Note: the PDK is modified. The flow below ran on IHP SG13G2 with a modified .lib file, in which the cells' delays, pin capacitances and power were randomly rescaled. The results are therefore not those of the original IHP SG13G2. The other PDK files (.lef, .gds, wire RC) are unchanged.

## src/rtl/gpio_bus_arbiter_if.sv

```systemverilog
// Bus bundle between the requesters, the round-robin arbiter and the shared GPIO slave port.
// Handshake: a request is accepted in the cycle req & gnt are both high; its response is the
// later single-cycle rvalid pulse (err/rdata qualified by rvalid); only one request is in flight.
interface gpio_bus_arbiter_if #(
  parameter int NUM_MASTERS = 2,
  parameter int ADDR_W      = 32,
  parameter int DATA_W      = 32
);
  localparam int BE_W = DATA_W / 8;

  logic [NUM_MASTERS-1:0]        m_req;
  logic [NUM_MASTERS-1:0]        m_we;
  logic [NUM_MASTERS*BE_W-1:0]   m_be;
  logic [NUM_MASTERS*ADDR_W-1:0] m_addr;
  logic [NUM_MASTERS*DATA_W-1:0] m_wdata;
  logic [NUM_MASTERS-1:0]        m_gnt;
  logic [NUM_MASTERS-1:0]        m_rvalid;
  logic [NUM_MASTERS-1:0]        m_err;
  logic [DATA_W-1:0]             m_rdata;

  logic              s_req;
  logic              s_we;
  logic [BE_W-1:0]   s_be;
  logic [ADDR_W-1:0] s_addr;
  logic [DATA_W-1:0] s_wdata;
  logic              s_gnt;
  logic              s_rvalid;
  logic              s_err;
  logic [DATA_W-1:0] s_rdata;

  // The arbiter is the slave of this bundle: it serves the requesters and fronts the GPIO port.
  modport slave (
    input  m_req, m_we, m_be, m_addr, m_wdata, s_gnt, s_rvalid, s_err, s_rdata,
    output m_gnt, m_rvalid, m_err, m_rdata, s_req, s_we, s_be, s_addr, s_wdata
  );

  modport master (
    output m_req, m_we, m_be, m_addr, m_wdata, s_gnt, s_rvalid, s_err, s_rdata,
    input  m_gnt, m_rvalid, m_err, m_rdata, s_req, s_we, s_be, s_addr, s_wdata
  );
endinterface

```

## src/rtl/gpio_bus_arbiter.sv

```systemverilog
// Round-robin arbiter sharing one GPIO slave port among NUM_MASTERS Ibex-style requesters,
// one outstanding transaction, with a response timeout so a hung slave cannot lock the bus.
module gpio_bus_arbiter #(
  parameter int NUM_MASTERS    = 2,
  parameter int ADDR_W         = 32,
  parameter int DATA_W         = 32,
  parameter int TIMEOUT_CYCLES = 16
) (
  input  logic                clk,
  input  logic                rst,
  gpio_bus_arbiter_if.slave   bus,
  output logic                timeout,
  output logic                busy,
  output logic                state_dbg
);
  localparam int BE_W  = DATA_W / 8;
  localparam int IDX_W = $clog2(NUM_MASTERS);
  localparam int TMR_W = $clog2(TIMEOUT_CYCLES);

  typedef enum logic {IDLE = 1'b0, WAIT_RESP = 1'b1} state_t;

  state_t           state, state_d;
  logic [IDX_W-1:0] owner, owner_d, rr_ptr, rr_ptr_d, sel;
  logic [TMR_W-1:0] tmr, tmr_d;
  logic             any_req, can_issue, resp, expire, hs;
  int               scan;

  logic                   s_req_d, s_we_d;
  logic [BE_W-1:0]        s_be_d;
  logic [ADDR_W-1:0]      s_addr_d;
  logic [DATA_W-1:0]      s_wdata_d, m_rdata_d;
  logic [NUM_MASTERS-1:0] m_gnt_d, m_rvalid_d, m_err_d;
  logic                   timeout_d;

  always_ff @(posedge clk or posedge rst) begin
    if (rst) begin
      state  <= IDLE;
      owner  <= '0;
      rr_ptr <= '0;
      tmr    <= '0;
    end else begin
      state  <= state_d;
      owner  <= owner_d;
      rr_ptr <= rr_ptr_d;
      tmr    <= tmr_d;
    end
  end

  // Scan from rr_ptr upward (wrapping) and take the first requester found.
  always_comb begin
    sel     = '0;
    any_req = 1'b0;
    scan    = 0;
    for (int k = 0; k < NUM_MASTERS; k++) begin
      scan = int'(rr_ptr) + k;
      if (scan >= NUM_MASTERS) scan = scan - NUM_MASTERS;
      if (!any_req && bus.m_req[IDX_W'(scan)]) begin
        any_req = 1'b1;
        sel     = IDX_W'(scan);
      end
    end
  end

  always_comb begin
    state_d    = state;
    owner_d    = owner;
    rr_ptr_d   = rr_ptr;
    tmr_d      = tmr;
    s_req_d    = 1'b0;
    s_we_d     = 1'b0;
    s_be_d     = '0;
    s_addr_d   = '0;
    s_wdata_d  = '0;
    m_gnt_d    = '0;
    m_rvalid_d = '0;
    m_err_d    = '0;
    m_rdata_d  = '0;
    timeout_d  = 1'b0;

    resp      = (state == WAIT_RESP) && bus.s_rvalid;
    expire    = (state == WAIT_RESP) && !bus.s_rvalid && (tmr == TMR_W'(TIMEOUT_CYCLES - 1));
    can_issue = (state == IDLE) || resp;
    // Reset must silence the slave request even though state already reads IDLE.
    s_req_d   = !rst && can_issue && any_req;
    hs        = s_req_d && bus.s_gnt;

    if (s_req_d) begin
      s_we_d    = bus.m_we[sel];
      s_be_d    = bus.m_be[int'(sel)*BE_W +: BE_W];
      s_addr_d  = bus.m_addr[int'(sel)*ADDR_W +: ADDR_W];
      s_wdata_d = bus.m_wdata[int'(sel)*DATA_W +: DATA_W];
    end

    if (resp) begin
      m_rvalid_d[owner] = 1'b1;
      m_err_d[owner]    = bus.s_err;
      m_rdata_d         = bus.s_rdata;
      state_d           = IDLE;
    end else if (expire) begin
      m_rvalid_d[owner] = 1'b1;
      m_err_d[owner]    = 1'b1;
      timeout_d         = 1'b1;
      state_d           = IDLE;
      tmr_d             = '0;
    end else if (state == WAIT_RESP) begin
      tmr_d = tmr + 1'b1;
    end

    if (hs) begin
      m_gnt_d[sel] = 1'b1;
      owner_d      = sel;
      rr_ptr_d     = (sel == IDX_W'(NUM_MASTERS - 1)) ? '0 : sel + 1'b1;
      state_d      = WAIT_RESP;
      tmr_d        = '0;
    end
  end

  assign bus.s_req    = s_req_d;
  assign bus.s_we     = s_we_d;
  assign bus.s_be     = s_be_d;
  assign bus.s_addr   = s_addr_d;
  assign bus.s_wdata  = s_wdata_d;
  assign bus.m_gnt    = m_gnt_d;
  assign bus.m_rvalid = m_rvalid_d;
  assign bus.m_err    = m_err_d;
  assign bus.m_rdata  = m_rdata_d;
  assign timeout      = timeout_d;
  assign busy         = (state == WAIT_RESP);
  assign state_dbg    = (state == WAIT_RESP);
endmodule

```

## src/flat_wrapper.sv

```systemverilog
// flat-port wrapper written by rule: the top's interface ports become plain ports
module gpio_bus_arbiter_flat 
#(
  parameter int NUM_MASTERS    = 2,
  parameter int ADDR_W         = 32,
  parameter int DATA_W         = 32,
  parameter int TIMEOUT_CYCLES = 16
)
  (clk, rst, timeout, busy, state_dbg, bus_m_req, bus_m_we, bus_m_be, bus_m_addr, bus_m_wdata, bus_s_gnt, bus_s_rvalid, bus_s_err, bus_s_rdata, bus_m_gnt, bus_m_rvalid, bus_m_err, bus_m_rdata, bus_s_req, bus_s_we, bus_s_be, bus_s_addr, bus_s_wdata);
  gpio_bus_arbiter_if #(.NUM_MASTERS(NUM_MASTERS), .ADDR_W(ADDR_W), .DATA_W(DATA_W)) bus_i ();
  input  logic clk;
  input  logic rst;
  output logic timeout;
  output logic busy;
  output logic state_dbg;
  input wire logic [$bits(bus_i.m_req)-1:0] bus_m_req;
  input wire logic [$bits(bus_i.m_we)-1:0] bus_m_we;
  input wire logic [$bits(bus_i.m_be)-1:0] bus_m_be;
  input wire logic [$bits(bus_i.m_addr)-1:0] bus_m_addr;
  input wire logic [$bits(bus_i.m_wdata)-1:0] bus_m_wdata;
  input wire logic [$bits(bus_i.s_gnt)-1:0] bus_s_gnt;
  input wire logic [$bits(bus_i.s_rvalid)-1:0] bus_s_rvalid;
  input wire logic [$bits(bus_i.s_err)-1:0] bus_s_err;
  input wire logic [$bits(bus_i.s_rdata)-1:0] bus_s_rdata;
  output wire logic [$bits(bus_i.m_gnt)-1:0] bus_m_gnt;
  output wire logic [$bits(bus_i.m_rvalid)-1:0] bus_m_rvalid;
  output wire logic [$bits(bus_i.m_err)-1:0] bus_m_err;
  output wire logic [$bits(bus_i.m_rdata)-1:0] bus_m_rdata;
  output wire logic [$bits(bus_i.s_req)-1:0] bus_s_req;
  output wire logic [$bits(bus_i.s_we)-1:0] bus_s_we;
  output wire logic [$bits(bus_i.s_be)-1:0] bus_s_be;
  output wire logic [$bits(bus_i.s_addr)-1:0] bus_s_addr;
  output wire logic [$bits(bus_i.s_wdata)-1:0] bus_s_wdata;
  assign bus_i.m_req = bus_m_req;
  assign bus_i.m_we = bus_m_we;
  assign bus_i.m_be = bus_m_be;
  assign bus_i.m_addr = bus_m_addr;
  assign bus_i.m_wdata = bus_m_wdata;
  assign bus_i.s_gnt = bus_s_gnt;
  assign bus_i.s_rvalid = bus_s_rvalid;
  assign bus_i.s_err = bus_s_err;
  assign bus_i.s_rdata = bus_s_rdata;
  assign bus_m_gnt = bus_i.m_gnt;
  assign bus_m_rvalid = bus_i.m_rvalid;
  assign bus_m_err = bus_i.m_err;
  assign bus_m_rdata = bus_i.m_rdata;
  assign bus_s_req = bus_i.s_req;
  assign bus_s_we = bus_i.s_we;
  assign bus_s_be = bus_i.s_be;
  assign bus_s_addr = bus_i.s_addr;
  assign bus_s_wdata = bus_i.s_wdata;
  gpio_bus_arbiter #(.NUM_MASTERS(NUM_MASTERS), .ADDR_W(ADDR_W), .DATA_W(DATA_W), .TIMEOUT_CYCLES(TIMEOUT_CYCLES)) u_core (.clk(clk), .rst(rst), .bus(bus_i), .timeout(timeout), .busy(busy), .state_dbg(state_dbg));
endmodule
```

## config.mk

```make
export PLATFORM = ihp-sg13g2
export DESIGN_NAME = gpio_bus_arbiter_flat
export DESIGN_NICKNAME = d
export VERILOG_FILES = /design/src/rtl/gpio_bus_arbiter_if.sv /design/src/rtl/gpio_bus_arbiter.sv /design/src/flat_wrapper.sv
export SDC_FILE = /design/constraint.sdc
export NUM_CORES = 1
export LEC_CHECK = 0
export BUFFER_PORTS_ARGS = -buffer_cell sg13g2_buf_2
export CORE_MARGIN = 17
export CORE_UTILIZATION = 29
export DETAILED_ROUTE_END_ITERATION = 16
export LIB_FILES = /design/modified/sg13g2_stdcell_typ_1p20V_25C.lib
export PLACE_DENSITY = 0.89
export SETUP_SLACK_MARGIN = 0.2
export SLEW_MARGIN = 5
export SYNTH_ARGS = -nofsm -noshare
export SYNTH_HDL_FRONTEND = slang
export SYNTH_SLANG_ARGS = --single-unit
```

## constraint.sdc

```tcl
create_clock -name clk -period 1.2 [get_ports clk]
set_input_delay 0.12 -clock clk [delete_from_list [all_inputs] [get_ports clk]]
set_output_delay 0.12 -clock clk [all_outputs]
set_load 0.01 [all_outputs]
```

## ihp-sg13g2_excerpts/config.mk

```make
# From ihp-sg13g2/config.mk (excerpt)
# The design's config.mk overrides what is set with ?=.
export DONT_USE_CELLS += \
sg13g2_lgcp_1 \
sg13g2_sighold \
sg13g2_slgcp_1 \
sg13g2_dfrbp_2
export IO_PLACER_V ?= Metal2
export IO_PLACER_H ?= Metal3
export MIN_ROUTING_LAYER    ?= Metal2
export MAX_ROUTING_LAYER    ?= Metal5
```

## ihp-sg13g2_excerpts/tech.lef

```lef
# From ihp-sg13g2/lef/sg13g2_tech.lef (excerpt)
LAYER Metal1
  TYPE ROUTING ;
  DIRECTION HORIZONTAL ;
  PITCH 0.42 ;
  WIDTH 0.16 ;
END Metal1
LAYER Metal2
  TYPE ROUTING ;
  DIRECTION VERTICAL ;
  PITCH 0.48 ;
  WIDTH 0.20 ;
END Metal2
LAYER Metal3
  TYPE ROUTING ;
  DIRECTION HORIZONTAL ;
  PITCH 0.42 ;
  WIDTH 0.20 ;
END Metal3
LAYER Metal4
  TYPE ROUTING ;
  DIRECTION VERTICAL ;
  PITCH 0.48 ;
  WIDTH 0.20 ;
END Metal4
LAYER Metal5
  TYPE ROUTING ;
  DIRECTION HORIZONTAL ;
  PITCH 0.42 ;
  WIDTH 0.20 ;
END Metal5
# From ihp-sg13g2/lef/sg13g2_stdcell.lef (excerpt)
SITE CoreSite
  CLASS CORE ;
  SIZE 0.48 BY 3.78 ;
END CoreSite
```

## ihp-sg13g2_excerpts/setRC.tcl

```tcl
# From ihp-sg13g2/setRC.tcl (excerpt)
# kohm/um and pF/um, for estimates until the routed wires are extracted.
set_layer_rc -layer Metal2 -resistance 2.53519E-03 -capacitance 1.69121E-04
set_layer_rc -layer Metal3 -resistance 1.54329E-03 -capacitance 1.82832E-04
set_layer_rc -layer Metal4 -resistance 6.31424E-04 -capacitance 1.66454E-04
set_layer_rc -layer Metal5 -resistance 6.84051E-04 -capacitance 8.57431E-05
set_wire_rc -signal -resistance 2.07259E-03 -capacitance 1.73072E-04
set_wire_rc -clock -resistance 2.48603E-03 -capacitance 1.44812E-04
```

## ihp-sg13g2_excerpts/modified/cells.lib

```liberty
/* Modified .lib (not the original IHP SG13G2 values) */
/* Excerpt of the modified library that the flow read. It holds, for a selection of cell families,
   the type with the most total area after synthesis of run 1. It also covers part of the worst
   setup path after synthesis of run 1. Some of that path's arcs have their delay table, with only
   the index points near the path's slews and loads. Further tables are examples, with their first
   few index points only. Other cells, attributes and tables are omitted. */
/* /design/modified/sg13g2_stdcell_typ_1p20V_25C.lib (modified) */
library (sg13g2_stdcell_typ_1p20V_25C) {
  delay_model : table_lookup;
  capacitive_load_unit (1,pf);
  leakage_power_unit : "1pW";
  time_unit : "1ns";
  voltage_unit : "1V";
  input_threshold_pct_fall : 50;
  input_threshold_pct_rise : 50;
  nom_voltage : 1.2;
  output_threshold_pct_fall : 50;
  output_threshold_pct_rise : 50;
  slew_lower_threshold_pct_fall : 20;
  slew_lower_threshold_pct_rise : 20;
  slew_upper_threshold_pct_fall : 80;
  slew_upper_threshold_pct_rise : 80;
  power_lut_template (POWER_7x7ds1) {
    variable_1 : input_transition_time;
    variable_2 : total_output_net_capacitance;
  }
  lu_table_template (TIMING_DELAY_7x7ds1) {
    variable_1 : input_net_transition;
    variable_2 : total_output_net_capacitance;
  }
  power_lut_template (passive_POWER_7x1ds1) {
    variable_1 : input_transition_time;
  }
  cell (sg13g2_a21oi_1) {
    area : 9.072;
    cell_leakage_power : 104.174;
    pin (Y) {
      direction : "output";
      function : "!((A1*A2)+B1)";
      timing () {
        related_pin : "A1";
        timing_sense : negative_unate;
        timing_type : combinational;
        cell_rise (TIMING_DELAY_7x7ds1) {
          index_1 ("0.0186, 0.0966");
          index_2 ("0.001, 0.0234");
          values ( \
            "0.0576995, 0.219805", \
            "0.0893568, 0.259729" \
          );
        }
      }
      internal_power () {
        related_pin : "B1";
        rise_power (POWER_7x7ds1) {
          index_1 ("0.0186, 0.0966, 0.174");
          index_2 ("0.001, 0.0234");
          values ( \
            "0.00231502, 0.00277691", \
            "0.00225366, 0.00252001", \
            "0.00241263, 0.00244099" \
          );
        }
      }
    }
    pin (A1) {
      direction : "input";
      capacitance : 0.0030742;
      rise_capacitance : 0.00304564;
      fall_capacitance : 0.00310276;
    }
    pin (A2) {
      direction : "input";
      capacitance : 0.00311048;
      rise_capacitance : 0.00315774;
      fall_capacitance : 0.00306322;
    }
    pin (B1) {
      direction : "input";
      capacitance : 0.00293586;
      rise_capacitance : 0.00300778;
      fall_capacitance : 0.00286395;
    }
  }
  cell (sg13g2_and2_1) {
    area : 9.072;
    cell_leakage_power : 174.765;
    pin (X) {
      direction : "output";
      function : "(A*B)";
      timing () {
        related_pin : "A";
        timing_sense : positive_unate;
        timing_type : combinational;
        cell_rise (TIMING_DELAY_7x7ds1) {
          index_1 ("0.0186, 0.0966, 0.174");
          index_2 ("0.001, 0.0234, 0.039");
          values ( \
            "0.107402, 0.218833, 0.289632", \
            "0.159549, 0.272557, 0.343233", \
            "0.19377, 0.308116, 0.379158" \
          );
        }
      }
    }
    pin (A) {
      direction : "input";
      capacitance : 0.00373756;
      rise_capacitance : 0.00374022;
      fall_capacitance : 0.00373489;
    }
    pin (B) {
      direction : "input";
      capacitance : 0.0037281;
      rise_capacitance : 0.00380656;
      fall_capacitance : 0.00364963;
    }
  }
  cell (sg13g2_buf_2) {
    area : 9.072;
    cell_leakage_power : 165.206;
    pin (X) {
      direction : "output";
      function : "A";
      timing () {
        related_pin : "A";
        timing_sense : positive_unate;
        timing_type : combinational;
        cell_rise (TIMING_DELAY_7x7ds1) {
          index_1 ("0.0186, 0.0966, 0.174");
          index_2 ("0.001, 0.0468, 0.078");
          values ( \
            "0.081299, 0.182993, 0.246452", \
            "0.135587, 0.238848, 0.302238", \
            "0.170713, 0.276122, 0.339609" \
          );
        }
      }
    }
    pin (A) {
      direction : "input";
      capacitance : 0.00392889;
      rise_capacitance : 0.0039945;
      fall_capacitance : 0.00386328;
    }
  }
  cell (sg13g2_dfrbpq_1) {
    area : 48.9888;
    cell_leakage_power : 372.677;
    pin (Q) {
      direction : "output";
      function : "IQ";
      timing () {
        related_pin : "CLK";
        timing_sense : non_unate;
        timing_type : rising_edge;
        cell_rise (TIMING_DELAY_7x7ds1) {
          index_1 ("0.0186, 0.0966");
          index_2 ("0.0234, 0.039");
          values ( \
            "0.248143, 0.296657", \
            "0.290866, 0.33951" \
          );
        }
      }
    }
    pin (CLK) {
      direction : "input";
      capacitance : 0.00335131;
      rise_capacitance : 0.00359291;
      fall_capacitance : 0.00306944;
      internal_power () {
        rise_power (passive_POWER_7x1ds1) {
          index_1 ("0.0186, 0.0966");
          values ( \
            "0.015576, 0.0150313" \
          );
        }
      }
    }
    pin (D) {
      direction : "input";
      capacitance : 0.00171774;
      rise_capacitance : 0.00170553;
      fall_capacitance : 0.00172996;
    }
    pin (RESET_B) {
      direction : "input";
      capacitance : 0.00615486;
      rise_capacitance : 0.00616687;
      fall_capacitance : 0.00614484;
    }
    ff (IQ,IQN) {
      clear : "RESET_B'";
      clocked_on : "CLK";
      next_state : "D";
    }
  }
  cell (sg13g2_inv_1) {
    area : 5.4432;
    cell_leakage_power : 68.6735;
    pin (Y) {
      direction : "output";
      function : "!(A)";
    }
    pin (A) {
      direction : "input";
      capacitance : 0.00344094;
      rise_capacitance : 0.00350304;
      fall_capacitance : 0.00337885;
    }
  }
  cell (sg13g2_inv_2) {
    area : 7.2576;
    pin (Y) {
      direction : "output";
      function : "!(A)";
      timing () {
        related_pin : "A";
        timing_sense : negative_unate;
        timing_type : combinational;
        cell_rise (TIMING_DELAY_7x7ds1) {
          index_1 ("0.174, 0.3294, 0.6408");
          index_2 ("0.001, 0.0468");
          values ( \
            "0.0425663, 0.164908", \
            "0.0519885, 0.21845", \
            "0.0625861, 0.29567" \
          );
        }
      }
    }
    pin (A) {
      direction : "input";
      capacitance : 0.00680986;
      rise_capacitance : 0.00693168;
      fall_capacitance : 0.00668802;
    }
  }
  cell (sg13g2_mux2_1) {
    area : 18.144;
    cell_leakage_power : 216.778;
    pin (X) {
      direction : "output";
      function : "(!S*A0)+(S*A1)";
      timing () {
        related_pin : "A0";
        timing_sense : positive_unate;
        timing_type : combinational;
        cell_rise (TIMING_DELAY_7x7ds1) {
          index_1 ("0.0186, 0.0966, 0.174");
          index_2 ("0.001, 0.0234");
          values ( \
            "0.0894269, 0.169364", \
            "0.129626, 0.209939", \
            "0.156981, 0.238305" \
          );
        }
      }
    }
    pin (A0) {
      direction : "input";
      capacitance : 0.00330885;
      rise_capacitance : 0.00335938;
      fall_capacitance : 0.00325832;
    }
    pin (A1) {
      direction : "input";
      capacitance : 0.00343269;
      rise_capacitance : 0.00348301;
      fall_capacitance : 0.00338236;
    }
    pin (S) {
      direction : "input";
      capacitance : 0.00600987;
      rise_capacitance : 0.00606494;
      fall_capacitance : 0.0059548;
    }
  }
  cell (sg13g2_nand2_1) {
    area : 7.2576;
    cell_leakage_power : 86.1203;
    pin (Y) {
      direction : "output";
      function : "!(A*B)";
      internal_power () {
        related_pin : "B";
        rise_power (POWER_7x7ds1) {
          index_1 ("0.0186, 0.0966, 0.174");
          index_2 ("0.001, 0.0234");
          values ( \
            "0.00291559, 0.00313611", \
            "0.00268757, 0.00293264", \
            "0.00286146, 0.00284047" \
          );
        }
      }
    }
    pin (A) {
      direction : "input";
      capacitance : 0.00323224;
      rise_capacitance : 0.00327896;
      fall_capacitance : 0.00318553;
    }
    pin (B) {
      direction : "input";
      capacitance : 0.00333549;
      rise_capacitance : 0.00346755;
      fall_capacitance : 0.00320342;
    }
  }
  cell (sg13g2_nand4_1) {
    area : 10.8864;
    pin (Y) {
      direction : "output";
      function : "!(A*B*C*D)";
      timing () {
        related_pin : "C";
        timing_sense : negative_unate;
        timing_type : combinational;
        cell_fall (TIMING_DELAY_7x7ds1) {
          index_1 ("0.0186, 0.0966, 0.174, 0.3294");
          index_2 ("0.001, 0.0234");
          values ( \
            "0.099779, 0.323964", \
            "0.132098, 0.361749", \
            "0.154681, 0.394594", \
            "0.188039, 0.453589" \
          );
        }
      }
    }
    pin (A) {
      direction : "input";
      capacitance : 0.00321555;
      rise_capacitance : 0.00325077;
      fall_capacitance : 0.00318033;
    }
    pin (B) {
      direction : "input";
      capacitance : 0.00337158;
      rise_capacitance : 0.00347982;
      fall_capacitance : 0.00326333;
    }
    pin (C) {
      direction : "input";
      capacitance : 0.00339256;
      rise_capacitance : 0.00351503;
      fall_capacitance : 0.00327009;
    }
    pin (D) {
      direction : "input";
      capacitance : 0.00335926;
      rise_capacitance : 0.00349582;
      fall_capacitance : 0.00322271;
    }
  }
  cell (sg13g2_nor2_1) {
    area : 7.2576;
    cell_leakage_power : 93.7036;
    pin (Y) {
      direction : "output";
      function : "!(A+B)";
    }
    pin (A) {
      direction : "input";
      capacitance : 0.00334475;
      rise_capacitance : 0.0033134;
      fall_capacitance : 0.0033761;
    }
    pin (B) {
      direction : "input";
      capacitance : 0.00321097;
      rise_capacitance : 0.00329205;
      fall_capacitance : 0.00312987;
    }
  }
  cell (sg13g2_nor2b_2) {
    area : 12.7008;
    pin (Y) {
      direction : "output";
      function : "!(A+!B_N)";
      timing () {
        related_pin : "B_N";
        timing_sense : positive_unate;
        timing_type : combinational;
        cell_rise (TIMING_DELAY_7x7ds1) {
          index_1 ("0.0966, 0.174");
          index_2 ("0.001, 0.0468");
          values ( \
            "0.179539, 0.388276", \
            "0.218418, 0.428376" \
          );
        }
      }
    }
    pin (A) {
      direction : "input";
      capacitance : 0.00623882;
      rise_capacitance : 0.00641078;
      fall_capacitance : 0.00606686;
    }
    pin (B_N) {
      direction : "input";
      capacitance : 0.00294852;
      rise_capacitance : 0.00299752;
      fall_capacitance : 0.00289951;
    }
  }
  cell (sg13g2_o21ai_1) {
    area : 9.072;
    cell_leakage_power : 127.906;
    pin (Y) {
      direction : "output";
      function : "!((A1+A2)*B1)";
      timing () {
        related_pin : "A1";
        timing_sense : negative_unate;
        timing_type : combinational;
        cell_rise (TIMING_DELAY_7x7ds1) {
          index_1 ("0.0186, 0.0966, 0.174");
          index_2 ("0.001, 0.0234");
          values ( \
            "0.103604, 0.346622", \
            "0.14779, 0.39685", \
            "0.17652, 0.439836" \
          );
        }
      }
    }
    pin (A1) {
      direction : "input";
      capacitance : 0.00374242;
      rise_capacitance : 0.00384524;
      fall_capacitance : 0.0036396;
    }
    pin (A2) {
      direction : "input";
      capacitance : 0.00370807;
      rise_capacitance : 0.00391557;
      fall_capacitance : 0.00350056;
    }
    pin (B1) {
      direction : "input";
      capacitance : 0.00356269;
      rise_capacitance : 0.00366258;
      fall_capacitance : 0.0034628;
    }
  }
  cell (sg13g2_xor2_1) {
    area : 14.5152;
    cell_leakage_power : 216.236;
    pin (X) {
      direction : "output";
      function : "(A^B)";
      timing () {
        related_pin : "A";
        timing_sense : non_unate;
        timing_type : combinational;
        cell_rise (TIMING_DELAY_7x7ds1) {
          index_1 ("0.0186, 0.0966");
          index_2 ("0.001, 0.0234, 0.039");
          values ( \
            "0.0980728, 0.318414, 0.469325", \
            "0.145857, 0.373691, 0.525093" \
          );
        }
      }
    }
    pin (A) {
      direction : "input";
      capacitance : 0.0063198;
      rise_capacitance : 0.00639502;
      fall_capacitance : 0.00624457;
    }
    pin (B) {
      direction : "input";
      capacitance : 0.00564917;
      rise_capacitance : 0.00573845;
      fall_capacitance : 0.0055599;
    }
  }
}
```

Results with the modified .lib:
### Yosys cells after proc, flatten, opt, wreduce, memory -nomap -nowiden

Cells that the tools add are included.

* add/sub/neg operators: 5
* bitwise gates (word level): 2
* order comparisons: 8
* shift-type cells: 3
* equal/unequal tests: 2
* reduce and logical (&&, ||, !) cells: 16
* multiplexer cells: 35

Operators with widths (count)
* $shiftx A64 B7 Y32: 2
* $mux W32: 3
* $mux W1: 21
* $mux W4: 5
* $logic_and A1 B1 Y1: 9
* $mux W2: 4
* $shiftx A8 B4 Y4: 1
* $lt A1 B3 Y1 const B: 2
* $reduce_bool A3 Y1: 2
* $add A4 B1 Y4 const B: 1
* $eq A4 B4 Y1 const B: 1
* $lt A1 B2 Y1 const B: 2
* $logic_not A1 Y1: 3
* $add A1 B1 Y2 const B: 1
* $and A2 B2 Y2: 1
* $demux W1 S1: 2
* $ge A1 B1 Y1 const B: 2
* $ge A1 B2 Y1 const B: 1
* $ge A2 B2 Y1 const B: 1
* $ne A2 B2 Y1 const B: 1
* $reduce_and A2 Y1: 1
* $sub A1 B1 Y1 const B: 2
* $add A1 B1 Y1 const B: 1
* $logic_or A1 B1 Y1: 1
* $not A1 Y1: 1

* bits of input ports: 177
* register bits after elaboration: 7
* output and inout port bits: 111

### Depth between registers and ports, before layout

Gate-level depths: netlist of run 1.

* word-level depth: 14
* depth in mapped cells: 5
* depth with buffers taken out: 4

### Worst setup path after synthesis of run 1

OpenSTA, ideal clock, no wires.

* path type: reg-to-reg
* start point: register u_core.state (netlist: u_core.busy)
* end point: register u_core.tmr[3]
* clock period less this slack: 1.224 ns
* arrival time: 1.072 ns
* slack: -0.024 ns
* stages on the path, launching flop included: 5
* path buffers: 0
* path through: dfrbpq_1 nor2b_2 nand4_1 inv_2 nor4_2

* longest elaborated chain between the ends: 7
* elaborated cells on any way between the ends: 14
* those cells by class: 1 x eq/ne; 3 x mux; 1 x bitwise; 9 x reduce/logical

RTL lines
* from (decl): line gpio_bus_arbiter.sv:22 `state_t state, state_d;`
* from (signal assigned): line gpio_bus_arbiter.sv:42 `state <= state_d;`
* $logic_and A1 B1 Y1 / $not A1 Y1 (equally long branches): line gpio_bus_arbiter.sv:80, gpio_bus_arbiter.sv:82
* $logic_or A1 B1 Y1: line gpio_bus_arbiter.sv:82 `can_issue = (state == IDLE) || resp;`
* $logic_and A1 B1 Y1 (2 in a row): line gpio_bus_arbiter.sv:84 `s_req_d = !rst && can_issue && any_req;`
* $logic_and A1 B1 Y1: line gpio_bus_arbiter.sv:85 `hs = s_req_d && bus.s_gnt;`
* $ne A2 B2 Y1 (no line) / $reduce_bool A3 Y1 (equally long branches)
* $reduce_and A2 Y1 (no line)
* to (signal assigned): line gpio_bus_arbiter.sv:45 `tmr <= tmr_d;`
* to (decl): line gpio_bus_arbiter.sv:24 `logic [TMR_W-1:0] tmr, tmr_d;`

Several ways; a longest one is shown, not always the timed one. The select of a mux whose other input is x is not followed.
A chain may end at the register's enable or synchronous reset.

### Final worst setup path of run 1

* start point: register u_core.rr_ptr
* end point: output bus_s_wdata[11]

* longest elaborated chain between the ends: 6
* elaborated cells on any way between the ends: 11
* those cells by class: 3 x add/sub; 2 x order compare; 1 x shift; 5 x mux

RTL lines
* from (decl): line gpio_bus_arbiter.sv:23 `logic [IDX_W-1:0] owner, owner_d, rr_ptr, rr_ptr_d, sel;`
* from (signal assigned): line gpio_bus_arbiter.sv:44 `rr_ptr <= rr_ptr_d;`
* $add A1 B1 Y2 (tied with other cells): line gpio_bus_arbiter.sv:55 `scan = int'(rr_ptr) + k;`
* $ge A2 B2 Y1 (tied with other cells): line gpio_bus_arbiter.sv:56 `if (scan >= NUM_MASTERS) scan = scan - NUM_MASTERS;`
* $mux W1, on equally long branches: line gpio_bus_arbiter.sv:56, gpio_bus_arbiter.sv:57
* $mux W1 (*): line gpio_bus_arbiter.sv:57 `if (!any_req && bus.m_req[IDX_W'(scan)]) begin`
* $shiftx A64 B7 Y32 (*): line gpio_bus_arbiter.sv:91 `s_wdata_d = bus.m_wdata[int'(sel)*DATA_W +: DATA_W];`
* $mux W32 (*): line gpio_bus_arbiter.sv:87 `if (s_req_d) begin`
* to (decl): line flat_wrapper.sv:33 `output wire logic [$bits(bus_i.s_wdata)-1:0] bus_s_wdata;`

Mark *: on every way between the ends. The rest lies on a longest branch, timed or not.

### The excerpt's cells in the synthesized netlist of run 1

Instances and area
* nand2_1: count 142, area 1030.6 µm²
* a21oi_1: count 76, area 689.5 µm²
* dfrbpq_1: count 7, area 342.9 µm²
* and2_1: count 35, area 317.5 µm²
* buf_2: count 18, area 163.3 µm²
* mux2_1: count 2, area 36.3 µm²
* nor2_1: count 4, area 29.0 µm²
* nor2b_2: count 2, area 25.4 µm²
* o21ai_1: count 2, area 18.1 µm²
* inv_1: count 3, area 16.3 µm²
* xor2_1: count 1, area 14.5 µm²
* nand4_1: count 1, area 10.9 µm²
* inv_2: count 1, area 7.3 µm²
* types not in the excerpt (8): count 17, area 172.4 µm²
* total: count 311, area 2874.0 µm²

### Worst setup path after synthesis of run 1, arc by arc

OpenSTA, ideal clock, no wires.

* path type: reg-to-reg
* clock arrival at the launching flip-flop: 0.0000 ns

Arc by arc
* dfrbpq_1: arc CLK to Q, transitions rise to rise, slew at the input 0.0000 ns, load 0.0333 pF, arc delay 0.2688 ns
* nor2b_2: arc B_N to Y, transitions rise to rise, slew at the input 0.1600 ns, load 0.0135 pF, arc delay 0.2688 ns
* nand4_1: arc C to Y, transitions rise to fall, slew at the input 0.1167 ns, load 0.0191 pF, arc delay 0.3257 ns
* inv_2: arc A to Y, transitions fall to rise, slew at the input 0.3046 ns, load 0.0193 pF, arc delay 0.1141 ns
* nor4_2: arc B to Y, transitions rise to fall, slew at the input 0.0961 ns, load 0.0017 pF, arc delay 0.0942 ns

* arrival time: 1.0716 ns
* required time: 1.0480 ns
* slack: -0.0236 ns

Results with the modified .lib:
==> results.sh, run 1 <==
export IMPL_max_freq_ghz=0.563
export IMPL_tightest_slew_ns=0.251
export IMPL_ys_seq_area_frac=0.119
export IMPL_synthTopCellsByArea="nand2_1, a21oi_1, dfrbpq_1"
export IMPL_diodes=0
export IMPL_cts_hold_buffers_added=0
export IMPL_setup_worst_path_start_class="flop"
export IMPL_wl_metal4_um=1790
export IMPL_synth_ff_type="dfrbpq_1"
export IMPL_r2r_start="u_core.rr_ptr$_DFFE_PP0P_"
export IMPL_rows=25
export IMPL_hold_ws_ns=0.339
export IMPL_wl_um=21000
export IMPL_grt_pass1_vias=3301
export IMPL_hold_violations=0
export IMPL_yosysTopAreaCellShare=0.359
export IMPL_cts_buffers=3
export IMPL_dieArea_um2=17800
export IMPL_syn_area_per_cell_um2=9.24
export IMPL_grt_use_total=0.137
export IMPL_synth_cell_type_count=21
export IMPL_worstPathCellList="and2_2 -> buf_8 -> buf_16 -> nand2_2 -> a21oi_2 -> buf_2"
export IMPL_drt_first_pass_iters=5
export IMPL_wl_metal3_um=9050
export IMPL_synth_cell_area_um2=2870
export IMPL_synth_common_cells="nand2_1, a21oi_1, and2_1, buf_2, buf_1"
export IMPL_synth_largest_area_cell="nand2_1"
export IMPL_htreeDepth=1
export IMPL_grt_start_max_net_pins=9
export IMPL_hpwlAfterDp_um=14800
export IMPL_grt_first_pass_wirelength_um=26800
export IMPL_yosys_warnings=1
export IMPL_min_delay_start="bus_s_gnt"
export IMPL_nFillCells=380
export IMPL_area_growth_pct=156
export IMPL_cts_tree="built"
export IMPL_netlist_instances=311
export IMPL_start_util=0.308
export IMPL_slowest_delay_ns=0.35
export IMPL_clock_latency_ns=0.26
export IMPL_gp_congestion=0.652
export IMPL_root_buffer="buf_4"
export IMPL_die_x_um=134
export IMPL_min_period_ns=1.78
export IMPL_ys_seq_elements=7
export IMPL_powerDensity_nw_per_um2=410
export IMPL_ios=288
export IMPL_io_buffers=286
export IMPL_grt_overflow=0
export IMPL_grt_setup_unrepaired="true"
export IMPL_critPathKind="flop to output pin"
export IMPL_maxSlewHeadroom=0.900
export IMPL_slew_violations=0
export IMPL_fp_coreArea_um2=9340
export IMPL_p_total_mw=3.01
export IMPL_violations="setup timing"
export IMPL_die_h_um=134
export IMPL_vias=3757
export IMPL_cts_sinks=7
export IMPL_required_ns=1.08
export IMPL_layout_nets=838
export IMPL_wl_metal2_um=10100
export IMPL_clk_path_buf_depth=2
export IMPL_crit_slowest_cell="and2_2"
export IMPL_clk_pin_slew_ns=0.06
export IMPL_drt_drc_violations_left=0
export IMPL_drtIter0Drc=381
export IMPL_grt_antenna_before_repair=0
export IMPL_ir_drop_v=0.00504
export IMPL_ant_nets=0
export IMPL_viasPerCell=5.69
export IMPL_finalCritPeriodShare=1.48
export IMPL_routedWlPerCell_um=31.9
export IMPL_syn_nets=488
export IMPL_drv_fanout=0
export IMPL_skew_ns=0.00605
export IMPL_arrival_ns=1.66
export IMPL_critPathMaxFanout=6
export IMPL_pre_cts_ws_ns=-0.259
export IMPL_taps=0
export IMPL_power_leakage_nw=203
export IMPL_synth_most_common_cell="nand2_1"
export IMPL_finalSetupViolations=113
export IMPL_hold_class="primary input to flop"
export IMPL_status="finished with violations"
export IMPL_maxCapViolCount=0
export IMPL_setup_ws_ns=-0.576
export IMPL_cp_startpoint="u_core.rr_ptr$_DFFE_PP0P_"
export IMPL_drive_above_1_share=0.736
export IMPL_critPathCaptureType="output pin"
metrics by stage:
step | util | setup TNS [ns] | instance area [um2] | instances
3_5_place_dp | 0.646 | -15.11 | 6030 | 634
3_3_place_gp | 0.646 | -12.48 | 6030 | 634
4_1_cts | 0.745 | -37.35 | 6960 | 653
5_1_grt | 0.786 | -53.41 | 7340 | 660
6_report | 0.786 | -45.16 | 7340 | 660
2_1_floorplan | - | 0 | 3050 | 311
repair_timing:
action,4_1_cts,5_1_grt
pin swaps,49,39
resized for setup,121,52
setup buffers,15,7
setup endpoints to repair,116,118
state kept, by name (all words and copies together), names as in the netlist:
| signal | cells |
|---|---|
| u_core.busy | 1 |
| u_core.owner | 1 |
| u_core.rr_ptr | 1 |
| u_core.tmr | 4 |
metal layers:
layer / up-vias / track usage / part of all wire
Metal1: 1706 / - / -
Metal2: 1787 / 0.359 / 0.48
Metal3: 258 / 0.204 / 0.43
Metal4: 6 / 0.00210 / 0.085
Metal5: - / 0 / 0.0024
power breakdown:
group	switching, mW	internal (mW)
clock network	0.0719	0.151
logic	0.864	1.36
registers	0.0302	0.531
total	0.967	2.05
final timing paths:
kind | to | slack (ns) | depth (start not counted)
worst max-delay path | bus_s_wdata[11] | -0.58 | 6
worst min-delay path | u_core.busy$_DFFE_PP0P_ | 0.34 | 4
worst max register to register | u_core.rr_ptr$_DFFE_PP0P_ | -0.16 | 7
worst min register to register | u_core.tmr[3]$_DFFE_PP0P_ | 0.45 | 2
max in group asynchronous | u_core.tmr[2]$_DFFE_PP0P_ | 0.81 | 2
min in group asynchronous | u_core.busy$_DFFE_PP0P_ | 0.35 | 2
layout by cell type, fill, tap and decap left out, drive strengths merged, types with 2 or more instances in the layout:
master  instances
a21oi          76
and2           35
buf           374
dfrbpq          7
inv             5
mux2            2
nand2         144
nand2b          2
nand3b          2
nor2            4
nor2b           2
o21ai           2
cells by family after synthesis:
kind of cell / synth area share
simple gates: 0.532
compound gates: 0.246
mux: 0.0126
buf+inv: 0.0852
xor+xnor: 0.00505
flops: 0.119
layout make-up:
cell class | instances | area, um2 | area share
clock buffer | 3 | 43.5 | 0.00593
clock inverter | 1 | 5.44 | 0.000741
inverter | 4 | 27.2 | 0.00371
multi-input combinational | 274 | 2880 | 0.392
sequential | 7 | 345 | 0.0469
timing repair buffer | 371 | 4050 | 0.551
worst max-delay path, delay by kind of cell, from the launching register on:
family / cells / cell delay (ns)
flip-flops: 1 / 0.24
buffers and inverters: 3 / 0.58
AND/OR/NAND/NOR: 2 / 0.45
AO/OA/AOI/OAI: 1 / 0.13
(Power assumes the default switching activity.)
==> run 2: changes to the inputs <==
--- a/config.mk
+++ b/config.mk
@@ -5,10 +5,10 @@
 export SDC_FILE = /design/constraint.sdc
 export NUM_CORES = 1
 export LEC_CHECK = 0
-export BUFFER_PORTS_ARGS = -buffer_cell sg13g2_buf_2
-export CORE_MARGIN = 17
+export BUFFER_PORTS_ARGS = -buffer_cell sg13g2_buf_4
 export CORE_UTILIZATION = 29
 export DETAILED_ROUTE_END_ITERATION = 16
+export GPL_TIMING_DRIVEN = 0
 export LIB_FILES = /design/modified/sg13g2_stdcell_typ_1p20V_25C.lib
 export PLACE_DENSITY = 0.89
 export SETUP_SLACK_MARGIN = 0.2
Results with the modified .lib:
==> run 2 against run 1 <==
  * Synthesized area unchanged
  * The run now fails in 5_1_grt
  * Synthesized cell count unchanged
==> results.sh, run 2 <==
export IMPL_grt_antenna_before_repair=0
export IMPL_synth_ff_type="dfrbpq_1"
export IMPL_yosysTopAreaCellShare=0.359
export IMPL_synth_most_common_cell="nand2_1"
export IMPL_clk_path_buf_depth=2
export IMPL_synth_cell_area_um2=2870
export IMPL_gp_congestion=0.665
export IMPL_netlist_instances=311
export IMPL_ys_seq_elements=7
export IMPL_start_util=0.308
export IMPL_ios=288
export IMPL_grt_start_max_net_pins=9
export IMPL_ys_seq_area_frac=0.119
export IMPL_die_h_um=135
export IMPL_synth_common_cells="nand2_1, a21oi_1, and2_1, buf_2, buf_1"
export IMPL_htreeDepth=1
export IMPL_synthTopCellsByArea="nand2_1, a21oi_1, dfrbpq_1"
export IMPL_endpoint_type="top-level output"
export IMPL_yosys_warnings=1
export IMPL_worst_endpoint="bus_s_wdata[6]"
export IMPL_hpwlAfterDp_um=16600
export IMPL_rows=25
export IMPL_die_x_um=135
export IMPL_cts_sinks=7
export IMPL_syn_nets=488
export IMPL_stop_stage="5_1_grt"
export IMPL_root_buffer="buf_4"
export IMPL_pre_cts_ws_ns=-0.490
export IMPL_syn_area_per_cell_um2=9.24
export IMPL_cts_buffers=3
export IMPL_status="aborted with a tool error"
export IMPL_io_buffers=286
export IMPL_synth_largest_area_cell="nand2_1"
export IMPL_error="[ERROR DPL-0033] detailed placement checks failed during check placement."
export IMPL_synth_cell_type_count=21
-- run 2: cell counts after synthesis --
No cell type changed its count.
-- run 2: kinds of logic after synthesis --
kind of cell | Yosys count | synth area share
compound gates | 78 | 0.246
flops | 7 | 0.119
buf+inv | 30 | 0.0852
xor+xnor | 1 | 0.00505
simple gates | 193 | 0.532
mux | 2 | 0.0126
-- run 2: per-stage QoR --
| stage | cell area [um2] | TNS (ns) | cells | hold slack (ns) | util |
|---|---|---|---|---|---|
| 2_1_floorplan | 3050 | 0 | 311 | 0.300 | - |
| 3_3_place_gp | 7200 | -13.39 | 597 | 0.389 | 0.771 |
| 3_5_place_dp | 7380 | -35.97 | 621 | 0.399 | 0.789 |
| 4_1_cts | 8840 | -43.42 | 646 | 0.327 | 0.946 |
-- run 2: timing repair --
action	in CTS
hold buffers	0
pin swaps	49
setup buffers	21
gates cloned	0
hold endpoints to repair	0
endpoints found under the setup margin	115
gates resized for setup	177
==> run 3: changes to the inputs <==
--- a/config.mk
+++ b/config.mk
@@ -6,12 +6,11 @@
 export NUM_CORES = 1
 export LEC_CHECK = 0
 export BUFFER_PORTS_ARGS = -buffer_cell sg13g2_buf_4
-export CORE_UTILIZATION = 29
+export CORE_UTILIZATION = 32
 export DETAILED_ROUTE_END_ITERATION = 16
 export GPL_TIMING_DRIVEN = 0
 export LIB_FILES = /design/modified/sg13g2_stdcell_typ_1p20V_25C.lib
-export PLACE_DENSITY = 0.89
-export SETUP_SLACK_MARGIN = 0.2
+export PLACE_DENSITY_LB_ADDON = 0.15
 export SLEW_MARGIN = 5
 export SYNTH_ARGS = -nofsm -noshare
 export SYNTH_HDL_FRONTEND = slang
==> constraint.sdc (replaced) <==
create_clock -name clk -period 1.6 [get_ports clk]
set_input_delay 0.16 -clock clk [delete_from_list [all_inputs] [get_ports clk]]
set_output_delay 0.16 -clock clk [all_outputs]
set_load 0.01 [all_outputs]
Results with the modified .lib:
==> run 3 against run 2 <==
  * The flow stops in 4_1_cts
  * Synthesized area unchanged
  * Synthesized cell count unchanged
==> results.sh, run 3 <==
export IMPL_ios=288
export IMPL_start_util=0.337
export IMPL_yosysTopAreaCellShare=0.359
export IMPL_die_h_um=130
export IMPL_synth_largest_area_cell="nand2_1"
export IMPL_cts_setup_buffers=19
export IMPL_gp_congestion=0.621
export IMPL_synth_most_common_cell="nand2_1"
export IMPL_error="[ERROR DPL-0033] detailed placement checks failed during check placement."
export IMPL_synth_common_cells="nand2_1, a21oi_1, and2_1, buf_2, buf_1"
export IMPL_syn_nets=488
export IMPL_status="aborted with a tool error"
export IMPL_synth_ff_type="dfrbpq_1"
export IMPL_cts_buffers=3
export IMPL_synth_cell_area_um2=2870
export IMPL_clk_path_buf_depth=2
export IMPL_synthTopCellsByArea="nand2_1, a21oi_1, dfrbpq_1"
export IMPL_cts_hold_buffers_added=0
export IMPL_hpwlAfterDp_um=15600
export IMPL_cts_sinks=7
export IMPL_yosys_warnings=1
export IMPL_syn_area_per_cell_um2=9.24
export IMPL_ys_seq_area_frac=0.119
export IMPL_ys_seq_elements=7
export IMPL_root_buffer="buf_4"
export IMPL_cts_resized=132
export IMPL_netlist_instances=311
export IMPL_htreeDepth=1
export IMPL_io_buffers=286
export IMPL_die_x_um=130
export IMPL_stop_stage="4_1_cts"
export IMPL_rows=24
export IMPL_synth_cell_type_count=21
[run 3: cell families after synthesis]
family | after synthesis | synth area share
compound gates | 78 | 0.246
mux | 2 | 0.0126
flops | 7 | 0.119
simple gates | 193 | 0.532
xor+xnor | 1 | 0.00505
buf+inv | 30 | 0.0852
[run 3: through the flow]
stage | hold slack (ns) | instances | setup WS [ns] | setup TNS (ns) | cell area (um2)
after floorplan | 0.340 | 311 | 0.364 | 0 | 2870
after global placement | 0.389 | 597 | 0.108 | 0 | 7030
after detailed placement | 0.397 | 621 | -0.162 | -7.72 | 7200
